### src/rtl/svfloat_addsub_arb.sv
// Round-robin arbiter sharing one add/sub datapath (rhs negate + IEEE add, RNE) among N requesters.
// Optional stats outputs (issue_cnt, inflight) exist when SVFLOAT_ADDSUB_ARB_STATS_EN is defined.
module svfloat_addsub_arb #(
    parameter type float        = logic [31:0],
    parameter int  N            = 4,
    parameter int  plr_pre_add  = 0,
    parameter int  plr_post_add = 0,
    localparam int IDW          = ($clog2(N) > 0) ? $clog2(N) : 1
) (
    input  logic           clk,
    input  logic           rst_n,
    input  logic           enable,
    input  logic [N-1:0]   req_valid,
    output logic [N-1:0]   req_ready,
    input  logic [N-1:0]   req_sub,
    input  float           req_lhs [N],
    input  float           req_rhs [N],
    output logic           rsp_valid,
    output logic [IDW-1:0] rsp_id,
    output float           rsp_res
`ifdef SVFLOAT_ADDSUB_ARB_STATS_EN
    ,
    output logic [31:0]    issue_cnt,
    output logic [4:0]     inflight
`endif
);

    localparam int FW = $bits(float);
    localparam int EW = (FW == 64) ? 11 : ((FW == 16) ? 5 : 8);
    localparam int MW = FW - 1 - EW;
    localparam int D  = plr_pre_add + plr_post_add;

    function automatic logic is_nan(input logic [FW-1:0] x);
        return (&x[FW-2:MW]) && (|x[MW-1:0]);
    endfunction

    function automatic logic is_inf(input logic [FW-1:0] x);
        return (&x[FW-2:MW]) && !(|x[MW-1:0]);
    endfunction

    // Mantissas carry hidden bit + fraction + guard/round/sticky; subnormals use exponent 1.
    function automatic logic [FW-1:0] fadd(input logic [FW-1:0] x, input logic [FW-1:0] y);
        logic [FW-1:0]   a, b;
        logic [EW-1:0]   ea, eb, ef;
        logic [MW+3:0]   ma, mb, mask;
        logic [MW+4:0]   s;
        logic [EW+1:0]   e;
        logic [FW-2:0]   mag;
        logic            sticky, rnd;
        int unsigned     d, lz, sh;
        if (is_nan(x) || is_nan(y) || (is_inf(x) && is_inf(y) && (x[FW-1] != y[FW-1])))
            return {1'b0, {EW{1'b1}}, 1'b1, {(MW-1){1'b0}}};
        if (is_inf(x)) return x;
        if (is_inf(y)) return y;
        if (x[FW-2:0] < y[FW-2:0]) begin
            a = y; b = x;
        end else begin
            a = x; b = y;
        end
        ea = a[FW-2:MW];
        eb = b[FW-2:MW];
        ma = {ea != '0, a[MW-1:0], 3'b000};
        mb = {eb != '0, b[MW-1:0], 3'b000};
        d = ((ea == '0) ? 32'd1 : 32'(ea)) - ((eb == '0) ? 32'd1 : 32'(eb));
        mask = ~({(MW+4){1'b1}} << d);
        sticky = |(mb & mask);
        mb = mb >> d;
        mb[0] = mb[0] | sticky;
        if (a[FW-1] == b[FW-1]) s = {1'b0, ma} + {1'b0, mb};
        else                    s = {1'b0, ma} - {1'b0, mb};
        if (s == '0) return {a[FW-1] & b[FW-1], {(FW-1){1'b0}}};
        e = (ea == '0) ? (EW+2)'(1) : {2'b00, ea};
        if (s[MW+4]) begin
            sticky = s[0];
            s = s >> 1;
            s[0] = s[0] | sticky;
            e = e + 1'b1;
        end else begin
            lz = 0;
            for (int unsigned i = 0; i < MW + 4; i++)
                if (s[i]) lz = MW + 3 - i;
            sh = ((32'(e) - 1) < lz) ? (32'(e) - 1) : lz;
            s = s << sh;
            e = e - (EW+2)'(sh);
        end
        if (e >= (EW+2)'((1 << EW) - 1)) return {a[FW-1], {EW{1'b1}}, {MW{1'b0}}};
        ef = s[MW+3] ? e[EW-1:0] : '0;
        rnd = s[2] & (s[1] | s[0] | s[3]);
        // Rounding carry ripples into the exponent, covering subnormal->normal and overflow->inf.
        mag = {ef, s[MW+2:3]} + (FW-1)'(rnd);
        return {a[FW-1], mag};
    endfunction

    logic [IDW-1:0] rr_ptr_q, rr_ptr_d, gnt_id;
    logic           gnt_any;
    logic           vld_q, vld_d, sub_q, sub_d;
    logic [IDW-1:0] id_q, id_d;
    logic [FW-1:0]  lhs_q, lhs_d, rhs_q, rhs_d;
    logic [FW-1:0]  opa_d, opb_d, add_a, add_b, add_res;

    always_comb begin
        int unsigned idx;
        gnt_any = 1'b0;
        gnt_id  = '0;
        for (int unsigned k = 0; k < N; k++) begin
            idx = 32'(rr_ptr_q) + k;
            if (idx >= N) idx = idx - N;
            if (!gnt_any && req_valid[idx]) begin
                gnt_any = 1'b1;
                gnt_id  = idx[IDW-1:0];
            end
        end
        if (!enable || !rst_n) gnt_any = 1'b0;
        req_ready = gnt_any ? (N'(1) << gnt_id) : '0;
    end

    always_comb begin
        rr_ptr_d = rr_ptr_q;
        vld_d    = gnt_any;
        id_d     = id_q;
        lhs_d    = lhs_q;
        rhs_d    = rhs_q;
        sub_d    = sub_q;
        if (gnt_any) begin
            rr_ptr_d = (gnt_id == IDW'(N - 1)) ? '0 : gnt_id + 1'b1;
            id_d     = gnt_id;
            lhs_d    = req_lhs[gnt_id];
            rhs_d    = req_rhs[gnt_id];
            sub_d    = req_sub[gnt_id];
        end
        opa_d = lhs_q;
        opb_d = (sub_q && !is_nan(rhs_q)) ? {~rhs_q[FW-1], rhs_q[FW-2:0]} : rhs_q;
    end

    always_ff @(posedge clk or negedge rst_n) begin
        if (!rst_n) begin
            rr_ptr_q <= '0;
            vld_q    <= 1'b0;
            id_q     <= '0;
            lhs_q    <= '0;
            rhs_q    <= '0;
            sub_q    <= 1'b0;
        end else begin
            rr_ptr_q <= rr_ptr_d;
            vld_q    <= vld_d;
            id_q     <= id_d;
            lhs_q    <= lhs_d;
            rhs_q    <= rhs_d;
            sub_q    <= sub_d;
        end
    end

    generate
        if (plr_pre_add != 0) begin : g_pre
            logic [FW-1:0] a_q, b_q;
            always_ff @(posedge clk or negedge rst_n) begin
                if (!rst_n) begin
                    a_q <= '0;
                    b_q <= '0;
                end else begin
                    a_q <= opa_d;
                    b_q <= opb_d;
                end
            end
            assign add_a = a_q;
            assign add_b = b_q;
        end else begin : g_nopre
            assign add_a = opa_d;
            assign add_b = opb_d;
        end

        if (plr_post_add != 0) begin : g_post
            logic [FW-1:0] res_q;
            always_ff @(posedge clk or negedge rst_n) begin
                if (!rst_n) res_q <= '0;
                else        res_q <= fadd(add_a, add_b);
            end
            assign add_res = res_q;
        end else begin : g_nopost
            assign add_res = fadd(add_a, add_b);
        end

        if (D == 0) begin : g_notag
            assign rsp_valid = vld_q;
            assign rsp_id    = id_q;
        end else begin : g_tag
            logic [D-1:0]   tv_q, tv_d;
            logic [IDW-1:0] tid_q [D];
            logic [IDW-1:0] tid_d [D];
            always_comb begin
                tv_d[0]  = vld_q;
                tid_d[0] = id_q;
                for (int unsigned i = 1; i < D; i++) begin
                    tv_d[i]  = tv_q[i-1];
                    tid_d[i] = tid_q[i-1];
                end
            end
            always_ff @(posedge clk or negedge rst_n) begin
                if (!rst_n) begin
                    tv_q <= '0;
                    for (int unsigned i = 0; i < D; i++) tid_q[i] <= '0;
                end else begin
                    tv_q <= tv_d;
                    for (int unsigned i = 0; i < D; i++) tid_q[i] <= tid_d[i];
                end
            end
            assign rsp_valid = tv_q[D-1];
            assign rsp_id    = tid_q[D-1];
        end
    endgenerate

    assign rsp_res = float'(add_res);

`ifdef SVFLOAT_ADDSUB_ARB_STATS_EN
    logic [31:0] issue_cnt_q, issue_cnt_d;
    logic [4:0]  inflight_q, inflight_d;

    always_comb begin
        issue_cnt_d = issue_cnt_q + 32'(gnt_any);
        inflight_d  = inflight_q + 5'(gnt_any) - 5'(rsp_valid);
    end

    always_ff @(posedge clk or negedge rst_n) begin
        if (!rst_n) begin
            issue_cnt_q <= '0;
            inflight_q  <= '0;
        end else begin
            issue_cnt_q <= issue_cnt_d;
            inflight_q  <= inflight_d;
        end
    end

    assign issue_cnt = issue_cnt_q;
    assign inflight  = inflight_q;
`endif

endmodule

### config.mk
export PLATFORM = ihp-sg13g2
export DESIGN_NAME = svfloat_addsub_arb
export DESIGN_NICKNAME = d
export VERILOG_FILES = /design/src/rtl/svfloat_addsub_arb.sv
export SDC_FILE = /design/constraint.sdc
export NUM_CORES = 1
export LEC_CHECK = 0
export BUFFER_PORTS_ARGS = -buffer_cell sg13g2_buf_2
export CELL_PAD_IN_SITES_DETAIL_PLACEMENT = 0
export CELL_PAD_IN_SITES_GLOBAL_PLACEMENT = 1
export CORE_MARGIN = 22
export CORE_UTILIZATION = 46
export DETAILED_ROUTE_END_ITERATION = 8
export HOLD_SLACK_MARGIN = 0.1
export PLACE_DENSITY_LB_ADDON = 0.1
export SETUP_SLACK_MARGIN = 0.5
export SLEW_MARGIN = 20
export SYNTH_ARGS = -nofsm -noshare
export SYNTH_HDL_FRONTEND = slang
export SYNTH_SLANG_ARGS = --single-unit
### constraint.sdc
create_clock -name clk -period 10.82 [get_ports clk]
set_input_delay 2.164 -clock clk [delete_from_list [all_inputs] [get_ports clk]]
set_output_delay 2.164 -clock clk [all_outputs]
set_load 0.05 [all_outputs]
==> impl.org, run 1 <==
** Yosys
- Area share of the largest cell type after synthesis :: 8.91%
- In the synthesized netlist, the number of instances is 3,279.
- The synthesized design spends more area on one cell type than any other, namely dfrbpq_1.
- Number of nets produced by synthesis :: 3,546
- Cell variety after synth :: 41
- Average cell area after synthesis :: 11.7 um^2
- For this run, the leading register cell type out of synthesis is dfrbpq_1.
- For this run, the number of Yosys warnings is 1.
- Summing the sequential cell areas from Yosys gives 8.91% of the chip area.
- Top cells by area, synth :: dfrbpq_1 (8.9%), mux4_1 (8.8%), o21ai_1 (7.4%)
- Summing every instance area after synthesis gives 38,500 um^2.
- Counting flops and latches in the post-synthesis netlist gives 70.

** Global routing
- Maximum number of pins on one net before global-route repair :: 17
- The first global-routing pass estimated 209,000 um of wire.
- For this run, the total global-route usage over all layers was measured as 16.7%.
- Global-route congestion overflow total :: 0
- Via count of the first global-routing pass :: 26,300
- The initial antenna violation count is 0.

** Worst setup path
- STA classifies the critical path endpoint as an output port.
- Delay of the slowest critical-path stage :: 320 ps
- The worst setup path is of the flip-flop to output port kind.
- Peak fanout along the critical path :: 8
- The worst setup path is launched from a flip-flop.
- Required time at the endpoint of the critical path :: 8660 ps
- Slowest CP cell :: or4_1
- Most used cell, CP :: a221oi_1
- At the worst endpoint, the arrival time is 7820 ps.
- Register-to-register path setup slack :: 8230 ps

** Place
- Worst setup timing slack at the placement stage :: -203 ps
- The HPWL after detailed placement is 126,000 um.
- Buffers placed on the I/O ports in this run total 305.
- Final weighted congestion of routability-driven global placement :: 0.702

** STA
- Dividing the final minimum period by the clock period gives 92.3%.
- Setup violations remaining at the end of the flow were counted as 0.
- At the pin with the least slew margin, the transition time is 632 ps.
- Post-Route Skew :: 9.27 ps
- The max-slew violation count is 0.
- Setup repair after global routing could not meet its margin everywhere.
- The number of max-fanout violations in the final report was 1.
- On the final layout, the worst hold slack is 305 ps.
- The number of hold-slack violations in the final timing report was 0.
- Headroom to the max-slew limit came out at 74.8%.
- The routed design could run at a clock period as short as 9990 ps.
- Setup slack closes at 834 ps.
- Highest attainable clock frequency :: 0.100 GHz

** Clock tree
- Clock-pin slew was measured on the worst setup and hold paths at 20 ps.
- The number of hold buffers added after CTS was 0.
- The tree is rooted in a buf_16.
- TritonCTS built the clock tree.
- The H-tree was split into 4 levels.
- Bufs on Longest Clock Path :: 2
- Number of clock buffers inserted by TritonCTS :: 17
- TritonCTS sink count :: 70
- At the later pin of the worst-skew pair, clock insertion delay measures 220 ps.

** Final layout
- Fraction of layout cells with a size suffix above 1 :: 15.6%
- Number of nets in the finished design :: 3,944
- Most common cell after layout, fill and taps aside :: buf_1
- In the layout the commonest cells are buf_1 (461), buf_2 (404), nand2_1 (322).
- Compared with the post-synthesis result, the final layout area differs by 8.78%.
- Ant. Diodes :: 0

** Detailed routing
- In the final routing, the length of wire on Metal2 measures 64,100 um.
- The first TritonRoute pass finished after 5 iterations.
- Using the TritonRoute via totals, the vias-per-cell ratio works out to 7.80.
- Count of antenna-violating nets left after detailed routing :: 0
- The routed design has 149,000 um of wire.
- Number of DRC markers in iteration 0 :: 2,880
- Post-DR wirelength/cell :: 40.5 um
- Metal3 wirelength from detailed routing :: 64,300 um
- The routed layout has 28,700 vias.
- Metal4 wire length :: 19,200 um
- In the routed design, unresolved DRC markers number 0.

** Floorplan
- In this run the count of I/O pins placed on the die edge is 306.
- After floorplanning, the core was divided into 76 placement rows.
- Die boundary width :: 333 um
- Core Footprint :: 83,000 um^2
- The initial utilization of the core area, before any placement, comes to 46.4%.
- Die Y-Extent :: 333 um
- Area enclosed by the die boundary :: 111,000 um^2
- Tapcells :: 0

** Flow run
- The tool flagged a number of max-cap violations equal to 0.

** Outcome
- The flow ran to the end, but the final reports show violations.
- The final reports fail on fanout limit.

** Min path
- Class of the worst hold path :: flip-flop to flip-flop
## layer usage
layer / GRT usage [%] / vias up / share of wire (%)
Metal1: - / 12700 / -
Metal2: 39.3 / 13500 / 43
Metal4: 2.85 / 140 / 13
Metal3: 25.8 / 2352 / 43
Metal5: 0.294 / - / 1.0
## state kept, by name, summed over array words and instances, names as in the netlist
register,cells
rhs_q,32
rr_ptr_q,2
add_a,32
sub_q,1
rsp_id,2
rsp_valid,1
## path summary, 6_finish.rpt
| check | startpoint | endpoint | depth (start not counted) |
|---|---|---|---|
| worst max-delay path | rhs_q[5] | rsp_res[22] | 43 |
| worst min-delay path | rsp_id[1] | rsp_id[1] | 2 |
| worst max register to register | rr_ptr_q[1] | add_a[7] | 9 |
| worst min register to register | rsp_id[1] | rsp_id[1] | 2 |
| max in group asynchronous | rst_n | add_a[14] | 5 |
| min in group asynchronous | rst_n | rhs_q[31] | 1 |
## synthesized netlist by cell type (2+ instances only)
library cell,number
nand2_1,329
o21ai_1,313
nor2_1,270
buf_1,264
a21oi_1,226
a221oi_1,145
buf_2,134
nand3_1,122
a21o_1,119
nor3_1,112
a22oi_1,111
mux2_1,107
mux4_1,89
inv_1,86
nor4_1,84
and2_1,81
buf_4,78
dfrbpq_1,70
nand2b_1,67
xnor2_1,67
nand4_1,64
nor2b_1,43
and3_1,39
or2_1,39
xor2_1,34
buf_8,26
or3_1,26
and4_1,23
nand3b_1,22
nor4_2,21
or4_1,16
nor2_2,12
a21oi_2,10
nor3_2,9
buf_16,7
nand2_2,6
mux2_2,3
and3_2,2
## worst max-delay path: cells and delay by family (launching register included)
kind,cells,cell delay [ps]
compound gates,12,2270
flops,1,180
simple gates,19,3380
xor+xnor,2,280
buf+inv,10,1480
## metrics by stage
stage               utilization (%)  TNS, ps  cell area [um^2]  std cells
floorplan                         -        0             38500       3279
global placement               46.9     -510             38900       3464
global route                   50.5        0             41900       3685
CTS                            48.8        0             40500       3564
finish                         50.5        0             41900       3685
detailed placement             46.9    -2510             38900       3464
## final cells by class
class / instances / area, um^2
Fill cell: 5244 / 41100
Multi-Input combinational cell: 2613 / 29800
Timing Repair Buffer: 888 / 7400
Sequential cell: 70 / 3430
Clock buffer: 17 / 771
Inverter: 87 / 481
Clock inverter: 10 / 54.4
## repair_timing
action	4_1_cts	5_1_grt
setup endpoints to repair	31	31
gates cloned	0	0
pin swaps	41	85
gates resized for setup	16	106
setup buffers	73	121
## cell families after synthesis
logic type,after synthesis,share of synthesized area (%)
multiplexers,199,14.0
XOR/XNOR,101,3.81
AND/OR/NAND/NOR,1389,33.0
buffers and inverters,596,14.7
AO/OA/AOI/OAI,924,25.6
flip-flops,70,8.91
Power of run 1 is left out: the tool's default activity adds up to more than one toggle a clock period on the data nets, which glitch-free logic cannot reach.
==> run 2, diff against run 1 <==
- clock period: 10.82 -> 9.5 ns (I/O delays scaled with it)
==> run 2 against run 1 <==
Effect of this change: final area rose by 14%; sequential share of layout area fell by 0.93 points; clock skew fell by 2.9 ps; hold slack got worse by 5.3 ps; count of clock-buffer cells in the layout did not move; the flow still finishes with violations (fanout limit).
==> impl.org, run 2 (synthesis results as in run 1) <==
** Final layout
- The final layout net count came to 4,511 (+14%).
- The number of standard cells in the final layout excluding fillers came to 4,252 (+15%).
- Leaving out fill and tap cells, the most frequent cell in the layout is buf_1.
- Finished layout cell area :: 47,800 um^2 (+14%)
- Fraction of layout cells with a size suffix above 1 :: 19.5% (+3.9 points)
- Relative to the synthesized area, the layout overhead comes to 24.2%.
- Commonest non-fill, non-tap cells in the layout :: buf_1 (869), buf_2 (467), nand2_1 (315)
- Ant. Diodes :: 0 (unchanged)

** Detailed routing
- Detail-routed via count per cell :: 7.32 (-6.2%)
- The first-iteration detailed-routing DRC count was 3,376 (+17%).
- Wl on Metal2 :: 65,700 um (+2.4%)
- Via count :: 31,100 (+8.3%)
- Count of antenna-violating nets left after detailed routing :: 0 (unchanged)
- First-pass detailed-route iteration total :: 5 (unchanged)
- The per-cell routed wire length was 36.1 um (-11%).
- DRC violations left :: 0 (unchanged)
- The total wire length is 154,000 um (+3.0%).
- The wire length on Metal3 is 64,700 um (+0.57%).
- Metal4 wire length :: 21,900 um (+14%)

** Place
- The placer congestion estimate is 0.688 (-2.0%).
- Half-perimeter wire length of the detailed placement result :: 128,000 um (+1.9%)
- Post-detailed-placement cell area :: 42,700 um^2 (+9.7%)
- The number of I/O port buffers came to 305 (unchanged).
- Number of instances in the placed design :: 3,916 (+13%)

** Global routing
- The sum of overflow across all layers after global routing came to 0 (unchanged).
- Number of antenna violations at the first check in global routing :: 0 (unchanged)
- The global-route wire length before repair is 217,000 um (+3.9%).
- The number of global-route vias before repair is 28,200 (+7.4%).
- The largest net degree at the start of global routing is 17 (unchanged).
- The aggregate global-route resource usage is 17.1% (+0.41 points).

** Clock tree
- Clock Root Buffer :: buf_16
- Number of clock buffers inserted by TritonCTS :: 17 (unchanged)
- The number of buffers on the longest clock path was 2 (unchanged).
- The latest clock arrival within the worst-skew pair is 210 ps (about the same).
- TritonCTS sink count :: 70 (unchanged)
- The deepest level of the CTS H-tree came to 4 (unchanged).
- Clock slew seen by the registers of the worst setup and hold paths :: 20 ps (about the same)
- Clock tree from TritonCTS :: done

** STA
- The max-slew violation count came to 0 (unchanged).
- RSZ-0062 raised after global routing :: yes
- Period utilization :: 98.4%
- Subtracting the final worst setup slack from the clock period gives 9350 ps.
- Derived from the worst setup path, the maximum achievable clock frequency is 0.107 GHz.
- The number of hold-slack violations in the final timing report was 0 (unchanged).
- The worst slew margin relative to its limit is 74.2% (-0.63 points).
- Post-Route Skew :: 6.39 ps (-2.88 ps)
- The total negative setup slack is 0 ps (unchanged).
- Worst hold margin :: 300 ps (-5.34 ps)
- Final count of negative-setup-slack endpoints :: 0 (unchanged)
- The number of max-fanout violations in the final report came to 1 (unchanged).
- Slew @ Worst Pin :: 648 ps (+15.8 ps)

** Worst setup path
- Buffers & Inverters on Critical Path :: 24 (+14)
- The longest individual stage delay on the worst path came to 260 ps (-60 ps).
- The endpoint arrival time on the critical path is 7450 ps (-370 ps).
- The slowest stage of the critical path belongs to the cell and4_2.
- The critical path in this run is classified as flip-flop to output port.
- Most used cell, CP :: buf_1
- Peak fanout along the critical path :: 6 (-2)
- Cell type group with the largest total delay on the critical path :: buffers and inverters
- STA classifies the critical path endpoint as an output port.
- The data required time of the worst path is 7600 ps (-1060 ps).
- Kind of start point of the critical path :: flip-flop

** Outcome
- The run finished, with violations left.
- Violated checks :: fanout limit

** Floorplan
- Die boundary width :: 333 um (unchanged)
- The starting density of the core is 46.4% (unchanged).
- The area of the core is 83,000 um^2 (unchanged).
- Number of top-level pins :: 306 (unchanged)
- The area of the die was 111,000 um^2 (unchanged).
- Standard-cell rows :: 76 (unchanged)
- Tapcells :: 0 (unchanged)
- The floorplan die height is 333 um (unchanged).

** Flow run
- Max-cap violations :: 0 (unchanged)

** Min path
- Class of the worst hold path :: flip-flop to flip-flop
[run 2: cell count changes in the layout (fill, tap and decap cells not counted), sizes merged]
cell / change
buf: +567
[run 2: worst paths after layout]
path | to | slack, ps | startpoint | cells after the start
worst max register to register | rhs_q[7] | 7120 | rr_ptr_q[1] | 9
worst min register to register | rsp_id[0] | 300 | rsp_id[0] | 2
min in group asynchronous | add_a[17] | 2130 | rst_n | 2
max in group asynchronous | rhs_q[6] | 6610 | rst_n | 5
worst min-delay path | rsp_id[0] | 300 | rsp_id[0] | 2
worst max-delay path | rsp_res[15] | 150 | add_a[28] | 56
[run 2: stage by stage]
stage | util (%) | worst slack [ps]
after floorplan | - | 978
after global placement | 51.4 | 64.1
after CTS | 55.0 | 504
after global routing | 57.6 | -307
after detailed placement | 51.4 | 18.2
final | 57.6 | 152
[run 2: area by class of cell]
class	count	area, um^2
Sequential cell	70	3470
Inverter	87	486
Clock buffer	17	771
Multi-Input combinational cell	2613	30100
Timing Repair Buffer	1455	12900
Clock inverter	10	54.4
Fill cell	4900	35200
[run 2: routing by layer]
| layer | GRT usage [%] | share of wire, % | vias up |
|---|---|---|---|
| Metal4 | 2.82 | 14 | 152 |
| Metal1 | - | - | 13900 |
| Metal3 | 26.1 | 42 | 2682 |
| Metal5 | 0.202 | 0.86 | - |
| Metal2 | 41.0 | 43 | 14400 |
[run 2: worst min-delay path: cells and delay by family (launching register included)]
kind / cells / cell delay, ps
AO/OA/AOI/OAI: 1 / 50
buffers and inverters: 1 / 30
flip-flops: 1 / 180
[run 2: what timing repair did]
action	in CTS	in global routing
gates resized for setup	181	198
endpoints found under the setup margin	31	31
pin swaps	116	161
hold buffers	0	0
setup buffers	184	125
gates cloned	0	0
Power of run 2 is left out for the same reason.
==> run 3, diff against run 2 <==
- CELL_PAD_IN_SITES_DETAIL_PLACEMENT: 0 -> 1
- REMOVE_ABC_BUFFERS: unset -> 1
==> run 3 against run 2 <==
Effect of this change: the run ends with fanout limit, setup timing unresolved; register-to-register slack got worse by 480 ps; final area increased by 3.8%; clock skew increased by 2.5 ps; critical path depth increased by 4; wire length increased by 11%; die area unchanged; global-route usage increased by 0.97 points; maximum frequency decreased by 6.4%; via count increased by 6.6%; count of clock-buffer cells in the layout unchanged; highest routed layer unchanged.
==> impl.org, run 3 (synthesis results as in run 1) <==
** Place
- The number of I/O port buffers is 305 (unchanged).
- The final HPWL from detailed placement is 128,000 um (about the same).
- The placed cell area is 44,900 um^2 (+5.1%).
- The placer congestion estimate came to 0.623 (-9.5%).
- Worst setup timing slack at the placement stage :: -235 ps (-254 ps)

** Global routing
- The number of global-route vias before repair was 31,000 (+9.9%).
- The aggregate global-route resource usage is 18.0% (+0.97 points).
- Number of antenna violations at the first check in global routing :: 0 (unchanged)
- The largest net degree at the start of global routing came to 17 (unchanged).
- The sum of overflow across all layers after global routing was 0 (unchanged).
- Wire length of the first global-routing pass :: 234,000 um (+7.9%)

** Worst setup path
- The startpoint identified for the worst register-to-register timing path is rr_ptr_q[1].
- The longest individual stage delay on the worst path came to 270 ps (about the same).
- The worst register-to-register path ends at add_a[6].
- The worst setup path is captured at an output port.
- The worst setup slack for register-to-register paths is 6640 ps (-480 ps).
- Counting stages on the worst path, the most repeated cell is buf_1.
- WS Path Type :: flip-flop to output port
- The data required time of the worst path was 7600 ps (about the same).
- Kind of start point of the critical path :: flip-flop
- The worst-path maximum fanout was 6 (unchanged).
- Slowest CP cell :: dfrbpq_1
- The endpoint arrival time on the critical path is 8090 ps (+640 ps).
- The number of cell instances on the worst register-to-register path was 9 (unchanged).

** Detailed routing
- The per-cell routed wire length is 38.0 um (+5.1%).
- The remaining number of nets flagged by the antenna check after routing was 0 (unchanged).
- The first-iteration detailed-routing DRC count came to 3,408 (+0.95%).
- The remaining design rule violation count was 0 (unchanged).
- Via count :: 33,100 (+6.6%)
- First-pass detailed-route iteration total :: 5 (unchanged)
- Detail-routed via count per cell :: 7.40 (+1.2%)
- Total length of routed wires :: 170,000 um (+11%)
- The wire length on Metal3 was 67,200 um (+3.9%).
- The Metal2 wire length came to 75,200 um (+14%).
- The Metal4 routed wirelength was 26,500 um (+21%).

** Clock tree
- Clock tree from TritonCTS :: done
- The total CTS buffers was 17 (unchanged).
- TritonCTS sink count :: 70 (unchanged)
- The clock slew at the register clock pins of the worst setup and hold paths was 30 ps (about the same).
- Bufs on Longest Clock Path :: 2 (unchanged)
- Number of H-tree levels :: 4 (unchanged)
- CTS hold repair buffers :: 0 (unchanged)
- Clock tree synthesis selected as its root buffer the cell buf_16.
- Worst-Skew Late Latency :: 230 ps (+20 ps)

** STA
- Post-Route Skew :: 8.89 ps (+2.50 ps)
- Max Transition Viols Final :: 0 (unchanged)
- Final count of negative-setup-slack endpoints :: 31 (+31)
- Number of hold violations in the final report :: 0 (unchanged)
- Setup repair after global routing could not meet its margin everywhere.
- The upper clock frequency limit is 0.100 GHz (-6.4%).
- The worst slew margin relative to its limit was 60.0% (-14 points).
- Slew @ Worst Pin :: 1000 ps (+355 ps)
- Final setup slack of the worst path :: -486 ps (-639 ps)
- The final critical-path required period was 9990 ps (+639 ps).
- Period utilization :: 105% (+6.7 points)
- The number of max-fanout violations in the final report is 1 (unchanged).

** Floorplan
- Die Y-Extent :: 333 um (unchanged)
- Area enclosed by the die boundary :: 111,000 um^2 (unchanged)
- The number of rows created at floorplan came to 76 (unchanged).
- Number of top-level pins :: 306 (unchanged)
- Core Footprint :: 83,000 um^2 (unchanged)
- Starting density of the core :: 46.4% (unchanged)
- The well-tap cell count is 0 (unchanged).
- The die extent in x came to 333 um (unchanged).

** Final layout
- Relative to the synthesized area, the layout overhead comes to 28.9%.
- The library cells used most frequently in the layout, excluding fill and tap cells, are buf_1 (1,093), buf_2 (465), nand2_1 (320).
- The area of all placed cells without fillers came to 49,600 um^2 (+3.8%).
- Ant. Diodes :: 0 (unchanged)
- The final layout net count came to 4,738 (+5.0%).
- The library cell used most frequently in the layout, excluding fill and tap cells, is buf_1.
- The share of cells above drive strength 1 came to 18.5% (-1.1 points).

** Min path
- The path class of the tightest hold or removal check is flip-flop to flip-flop.
- Hold endpoint :: rsp_id[0]
- Hold Path Origin :: rsp_id[0]
- The number of cells on the worst hold path is 2 (unchanged).

** Outcome
- The final reports fail on fanout limit, setup timing.
- The flow ran to the end, but the final reports show violations.

** Flow run
- The number of maximum-capacitance violations is 0 (unchanged).
==> run 3: final cells by class <==
cell class / instances / area (um^2)
Clock buffer: 17 / 771
Clock inverter: 10 / 54.4
Fill cell: 6524 / 33400
Inverter: 87 / 499
Multi-Input combinational cell: 2613 / 30100
Sequential cell: 70 / 3480
Timing Repair Buffer: 1682 / 14700
==> run 3: stage by stage <==
step,util [%],std cells,hold WS (ps),setup TNS (ps)
floorplan,-,2770,300,-137770
global placement,54.1,4178,290,0
detailed placement,54.1,4178,295,-3310
CTS,58.1,4402,306,0
global route,59.8,4479,321,-21940
finish,59.8,4479,299,-9300
==> run 3: worst max-delay path by stage <==
stage	from	endpoint	slack, ps
2_1_floorplan	rhs_q[24]	rsp_res[29]	-4460
3_3_place_gp	add_a[24]	rsp_res[23]	60
3_5_place_dp	add_a[24]	rsp_res[15]	-240
4_1_cts	rhs_q[7]	rsp_res[30]	400
5_1_grt	add_a[28]	rsp_res[18]	-850
6_report	add_a[28]	rsp_res[0]	-490
==> run 3: worst max-delay path: cells and delay by family, from the launching register on <==
kind,cells,cell delay (ps)
and+or+nand+nor,13,2170
DFF,1,270
muxes,1,220
xor gates and xnor gates,1,180
AOI/OAI and AO/OA,14,1990
buffers and inverters,31,2990
==> run 3: metal layers <==
metal,track usage (%),part of all wire [%],up-vias
Metal3,26.1,40,2955
Metal1,-,-,14300
Metal5,0.0245,0.69,-
Metal4,4.06,16,147
Metal2,44.3,44,15700
==> run 3: what timing repair did <==
action,in CTS,in global routing
hold endpoints to repair,0,0
resized for setup,219,134
endpoints found under the setup margin,31,31
setup buffers,197,77
pin swaps,142,120
Power of run 3 is left out for the same reason.
